### src/rtl/up_sequencer.sv
// Purpose : fetch/execute sequencer; program counter, fetch register, return stack, halt/resume.
// Latency : fetch is 1 cycle + ROM wait states; EXEC lasts exactly one cycle.
// Backpressure: FETCH holds rom_req and pc steady until rom_ack; HALTED holds until resume.
//
// Ports:
//   clock, reset            rising-edge clock, synchronous active-high reset
//   rom_addr/rom_req        program address (== pc) and fetch request
//   rom_ack/rom_data        ROM data-valid strobe and fetched instruction word
//   instr/oprnd             latched opcode / operand fields of the last fetched word
//   phase, halted           1 in EXEC / 1 in HALTED
//   pc                      program counter
//   inc_pc, load_pc, load_addr, call, ret, halt   PC-control strobes (EXEC only)
//   resume                  leave HALTED (HALTED only)
//   sp, stack_err           return-stack occupancy, sticky overflow/underflow flag
module up_sequencer #(
  parameter int ADDR_W      = 12,
  parameter int OP_W        = 4,
  parameter int OPR_W       = 4,
  parameter int STACK_DEPTH = 4
) (
  input  logic                             clock,
  input  logic                             reset,
  output logic [ADDR_W-1:0]                rom_addr,
  output logic                             rom_req,
  input  logic                             rom_ack,
  input  logic [OP_W+OPR_W-1:0]            rom_data,
  output logic [OP_W-1:0]                  instr,
  output logic [OPR_W-1:0]                 oprnd,
  output logic                             phase,
  output logic [ADDR_W-1:0]                pc,
  input  logic                             inc_pc,
  input  logic                             load_pc,
  input  logic [ADDR_W-1:0]                load_addr,
  input  logic                             call,
  input  logic                             ret,
  input  logic                             halt,
  input  logic                             resume,
  output logic                             halted,
  output logic [$clog2(STACK_DEPTH+1)-1:0] sp,
  output logic                             stack_err
);

  localparam int SP_W  = $clog2(STACK_DEPTH + 1);
  localparam int IDX_W = (STACK_DEPTH > 1) ? $clog2(STACK_DEPTH) : 1;
  localparam logic [SP_W-1:0] SP_FULL = SP_W'(STACK_DEPTH);

  typedef enum logic [1:0] {
    S_FETCH  = 2'd0,
    S_EXEC   = 2'd1,
    S_HALTED = 2'd2
  } state_t;

  state_t            r_state;
  logic [ADDR_W-1:0] r_pc;
  logic [OP_W-1:0]   r_instr;
  logic [OPR_W-1:0]  r_oprnd;
  logic [SP_W-1:0]   r_sp;
  logic              r_stack_err;
  logic              r_rom_req;
  logic              r_phase;
  logic              r_halted;

  // Storage is rounded up to a power of two so the index width matches exactly;
  // only the first STACK_DEPTH entries are ever written.
  logic [ADDR_W-1:0] r_stack [2**IDX_W];

  logic [IDX_W-1:0]  w_push_idx;
  logic [IDX_W-1:0]  w_pop_idx;
  logic [SP_W-1:0]   w_sp_dec;
  logic [ADDR_W-1:0] w_top;

  // Push index is valid only when sp < STACK_DEPTH, so the low bits suffice.
  assign w_sp_dec   = r_sp - SP_W'(1);
  assign w_push_idx = r_sp[IDX_W-1:0];
  assign w_pop_idx  = w_sp_dec[IDX_W-1:0];
  assign w_top      = r_stack[w_pop_idx];

  always_ff @(posedge clock) begin
    if (reset) begin
      r_state     <= S_FETCH;
      r_pc        <= '0;
      r_instr     <= '0;
      r_oprnd     <= '0;
      r_sp        <= '0;
      r_stack_err <= 1'b0;
      r_rom_req   <= 1'b1;
      r_phase     <= 1'b0;
      r_halted    <= 1'b0;
    end else begin
      case (r_state)
        S_FETCH: begin
          if (rom_ack) begin
            r_instr   <= rom_data[OP_W+OPR_W-1:OPR_W];
            r_oprnd   <= rom_data[OPR_W-1:0];
            r_pc      <= r_pc + ADDR_W'(1);
            r_state   <= S_EXEC;
            r_rom_req <= 1'b0;
            r_phase   <= 1'b1;
          end
        end

        S_EXEC: begin
          // Only the highest-priority strobe acts: ret > call > load_pc > inc_pc.
          if (ret) begin
            if (r_sp != '0) begin
              r_pc <= w_top;
              r_sp <= w_sp_dec;
            end else begin
              r_stack_err <= 1'b1;
            end
          end else if (call) begin
            if (r_sp != SP_FULL) begin
              r_stack[w_push_idx] <= r_pc;
              r_sp                <= r_sp + SP_W'(1);
              r_pc                <= load_addr;
            end else begin
              r_stack_err <= 1'b1;
            end
          end else if (load_pc) begin
            r_pc <= load_addr;
          end else if (inc_pc) begin
            r_pc <= r_pc + ADDR_W'(1);
          end

          r_phase <= 1'b0;
          if (halt) begin
            r_state   <= S_HALTED;
            r_halted  <= 1'b1;
            r_rom_req <= 1'b0;
          end else begin
            r_state   <= S_FETCH;
            r_rom_req <= 1'b1;
          end
        end

        S_HALTED: begin
          if (resume) begin
            r_state   <= S_FETCH;
            r_halted  <= 1'b0;
            r_rom_req <= 1'b1;
          end
        end

        default: begin
          r_state   <= S_FETCH;
          r_rom_req <= 1'b1;
          r_phase   <= 1'b0;
          r_halted  <= 1'b0;
        end
      endcase
    end
  end

  assign rom_addr  = r_pc;
  assign pc        = r_pc;
  assign rom_req   = r_rom_req;
  assign phase     = r_phase;
  assign halted    = r_halted;
  assign instr     = r_instr;
  assign oprnd     = r_oprnd;
  assign sp        = r_sp;
  assign stack_err = r_stack_err;

endmodule
### config.mk
export PLATFORM = asap7
export DESIGN_NAME = up_sequencer
export DESIGN_NICKNAME = d
export VERILOG_FILES = /design/src/rtl/up_sequencer.sv
export SDC_FILE = /design/constraint.sdc
export NUM_CORES = 1
export LEC_CHECK = 0
export ABC_AREA = 1
export ABC_CLOCK_PERIOD_IN_PS = 270
export BUFFER_PORTS_ARGS = -buffer_cell BUFx2_ASAP7_75t_R
export CAP_MARGIN = 5
export CORE_MARGIN = 1.5
export CORE_UTILIZATION = 53
export CORNER = TC
export CTS_CLUSTER_DIAMETER = 40
export DETAILED_ROUTE_END_ITERATION = 16
export GPL_ROUTABILITY_DRIVEN = 0
export PLACE_DENSITY = 0.91
export SLEW_MARGIN = 5
export SYNTH_ARGS = -nofsm -noshare
export SYNTH_HDL_FRONTEND = slang
export SYNTH_SLANG_ARGS = --single-unit
### constraint.sdc
# times in ps, capacitances in fF
create_clock -name clock -period 270 [get_ports clock]
set_clock_uncertainty 15 [all_clocks]
set_input_delay 54 -clock clock [delete_from_list [all_inputs] [get_ports clock]]
set_output_delay 54 -clock clock [all_outputs]
set_load 3 [all_outputs]
==> summary.md <==
| Metric | Value |
|---|---|
| Ratio of cells with drive above 1 in the final layout | 36.8% |
| Row cnt | 40 |
| Inst Count DP | 699 |
| Critical path endpoint category | register |
| Yosys warning total | 1 |
| Post-route setup TNS | -698 ps |
| Via count | 5225 |
| Ant diodes | 0 |
| Core Area | 120 sq um |
| Hold Fails Final Rpt | 0 |
| Hold WC Path Type | in -> reg |
| Global-route wire length before repair | 2350 microns |
| Seq cells post-synth | 77 |
| Unique masters post-synth | 29 |
| Mean post-synth cell area | 0.120 sq um |
| Status | complete, but fails checks |
| Req. time, crit path | 307 ps |
| Finish-stage setup viols | 61 |
| Placed cell areas | 74.3 sq um |
| Largest area contributor in the netlist | DFFHQNx1 |
| Cell mode on critical path | BUFx3 |
| CP max-delay cell | OR4x2 |
| Top cells by area, synth | DFFHQNx1 34%, NAND2x1 9.9%, AO21x1 8.7%, OR3x1 8.0%, AOI21x1 5.7% |
| PwrDens | 11600 nW/um^2 |
| Crit-path cells | BUFx3, NAND2x2, NOR2x1, OR4x2, BUFx3, OR3x1, NAND2x1 |
| # DRC | 0 |
| TritonCTS Buffers | 9 |
| WS Path Type | reg -> reg |
| Worst-Margin Slew | 99.3 ps |
| Post-synthesis simple-gate area fraction | 30.5% |
| Post-Syn Instances | 546 |
| Nets | 691 |
| CTS max path bufs | 2 |
| Initial Utilization | 54.8% |
| CTS tree | done |
| Largest net degree at the start of global routing | 49 |
| Max-slew violations | 0 |
| Tmin final | 287 ps |
| H-tree depth | 3 |
| Die Height | 14.1 microns |
| FF-to-FF setup slack | -17 ps |
| Crit path DAT | 324 ps |
| Antenna viol nets, final | 0 |
| DIE WIDTH | 14.1 microns |
| RSZ-0062 raised after global routing | true |
| Clk slew on worst S/H paths | 26 ps |
| Overflow after GRT | 0 |
| Wire per inst | 2.17 microns |
| Total Routed Length | 1620 microns |
| Clock sinks | 77 |
| CP Buf/Inv Count | 2 |
| Clock latency on the worst-skew pair | 64 ps |
| DP HPWL | 1090 microns |
| IO Pins | 68 |
| Max Cap Violations | 0 |
| First DRT Iteration DRCs | 91 |
| Clock root cell | BUFx4 |
| Vias per cell | 7.00 |
| Adder-Cell Fraction of Synth Area | 0% |
| CP Max Fanout | 7 |
| Vias in the first global route | 4783 |
| Buffers on Ports | 67 |
| Max Clk Rate | 3490 MHz |
| Top-area cell type share of the netlist area | 34.3% |
| Post-synthesis compound-gate area fraction | 23.7% |
| Tot GR Track Use | 9.13% |
| CP delay by family, top | simple AND/OR/NAND/NOR gates |
| Critical path startpoint category | register |
| Largest family of logic cells by synthesized area | simple AND/OR/NAND/NOR gates |
| Final setup margin | -16.6 ps |
| Sequential-to-total area share from yosys stat | 34.3% |
| Part of the cycle the worst path needs | 106% |
| Fin area | 80.5 sq um |
| Slew headroom | 69.0% |
| Post-synthesis cell area | 65.5 sq um |
| Leakage | 80.4 nW |
| CP peak stage delay | 64 ps |
| Area delta synth->final | 23.0% |
| Syn_nets | 575 |
| Failing checks | negative setup slack |
| Peak supply drop | 8220 uV |
| Xor and xnor area share after synthesis | 1.22% |
| DIE AREA | 199 sq um |
| Drt first pass iters | 4 |
| Layout Cells excl Fill | 746 |
[metal layers]
layer  global-route usage [%]  routed length [microns]  up-vias
M1                          -                        -     2023
M2                       19.4                      535     2754
M3                       20.1                      835      398
M4                       2.73                      201       50
M5                       1.67                       47        0
M6                          0                        0        0
M7                          0                        0        -
[synthesized netlist by cell type, drive strengths merged]
library cell and number:
AND2 12, AND3 6, AND4 1, AO21 65, AOI21 32, AOI211 2
AOI221 2, BUF 52, DFFHQN 77, INV 52, NAND2 76, NAND3 3
NOR2 43, NOR3 10, OA21 11, OA211 10, OA22 4, OAI21 16
OAI22 4, OR2 1, OR3 60, OR4 2, XOR2 5
[state kept, by name, indices dropped and copies added (netlist names)]
register	flops
halted	1
instr	4
oprnd	4
pc	12
phase	1
r_stack	48
r_state	2
rom_req	1
sp	3
stack_err	1
[layout make-up]
cell class / count / area, sq um
multi-input cells: 365 / 36.7
repair buffers: 157 / 14.7
clock inverters: 2 / 0.175
clock buffers: 13 / 1.52
inverters: 52 / 2.64
fillers: 499 / 39.0
well taps: 80 / 2.33
flip-flops and latches: 77 / 22.5
[where the power goes]
| part | internal (mW) | switching, mW | leakage [nW] |
|---|---|---|---|
| Clock | 0.105 | 0.119 | 2.10 |
| Sequential | 0.403 | 0.0268 | 17.2 |
| Combinational | 0.133 | 0.150 | 61.1 |
[metrics by stage]
step / util, % / setup slack, ps / hold WS [ps] / total power [mW]
detailed placement: 62.2 / -8.13 / 45.5 / 0.701
CTS: 64.9 / -11.4 / 12.0 / 0.921
floorplan: - / -22.5 / 43.5 / 0.640
finish: 67.3 / -16.6 / 11.8 / 0.937
global route: 67.3 / -20.7 / 9.19 / 0.960
global placement: 62.2 / -5.47 / 45.7 / 0.694
[worst paths after layout]
check | endpoint | start | cells past startpoint
worst max register to register | r_stack[3][9] | sp[1] | 7
worst min register to register | phase | phase | 1
worst min-delay path | pc[5] | load_addr[5] | 4
worst max-delay path | r_stack[3][9] | sp[1] | 7
[worst reg2reg max path, delay by kind of cell, from the launching register on]
family                 cells  stage delay [ps]
buffers and inverters      2               65
and+or+nand+nor            5              137
DFF                        1               59
[timing repair]
action	4_1_cts	5_1_grt
endpoints found under the setup margin	42	80
gates resized for setup	20	41
endpoints found under the hold margin	0	0
setup buffers	11	16
hold buffers	0	0
pin swaps	18	12
cloned	1	5
[logic make-up after synthesis]
group	after synthesis
flops	77
compound gates	146
xor+xnor	5
buf+inv	104
simple gates	214
[layout by cell type (no fill, tap or decap), types with 3 or more instances in the layout]
| cell type | count |
|---|---|
| AND2x2 | 11 |
| AND3x1 | 6 |
| AO21x1 | 65 |
| AOI21x1 | 32 |
| BUFx12f | 3 |
| BUFx2 | 65 |
| BUFx3 | 66 |
| BUFx4 | 9 |
| BUFx4f | 3 |
| BUFx6f | 22 |
| DFFHQNx1 | 73 |
| DFFHQNx2 | 4 |
| INVx1 | 37 |
| INVx2 | 7 |
| INVx3 | 7 |
| NAND2x1 | 71 |
| NAND2x2 | 5 |
| NAND3x1 | 3 |
| NOR2x1 | 38 |
| NOR2x2 | 5 |
| NOR3x1 | 10 |
| OA211x2 | 10 |
| OA21x2 | 11 |
| OA22x2 | 4 |
| OAI21x1 | 16 |
| OAI22x1 | 4 |
| OR3x1 | 60 |
| XOR2x2 | 5 |
No activity file was read; power rests on OpenSTA's default activity.
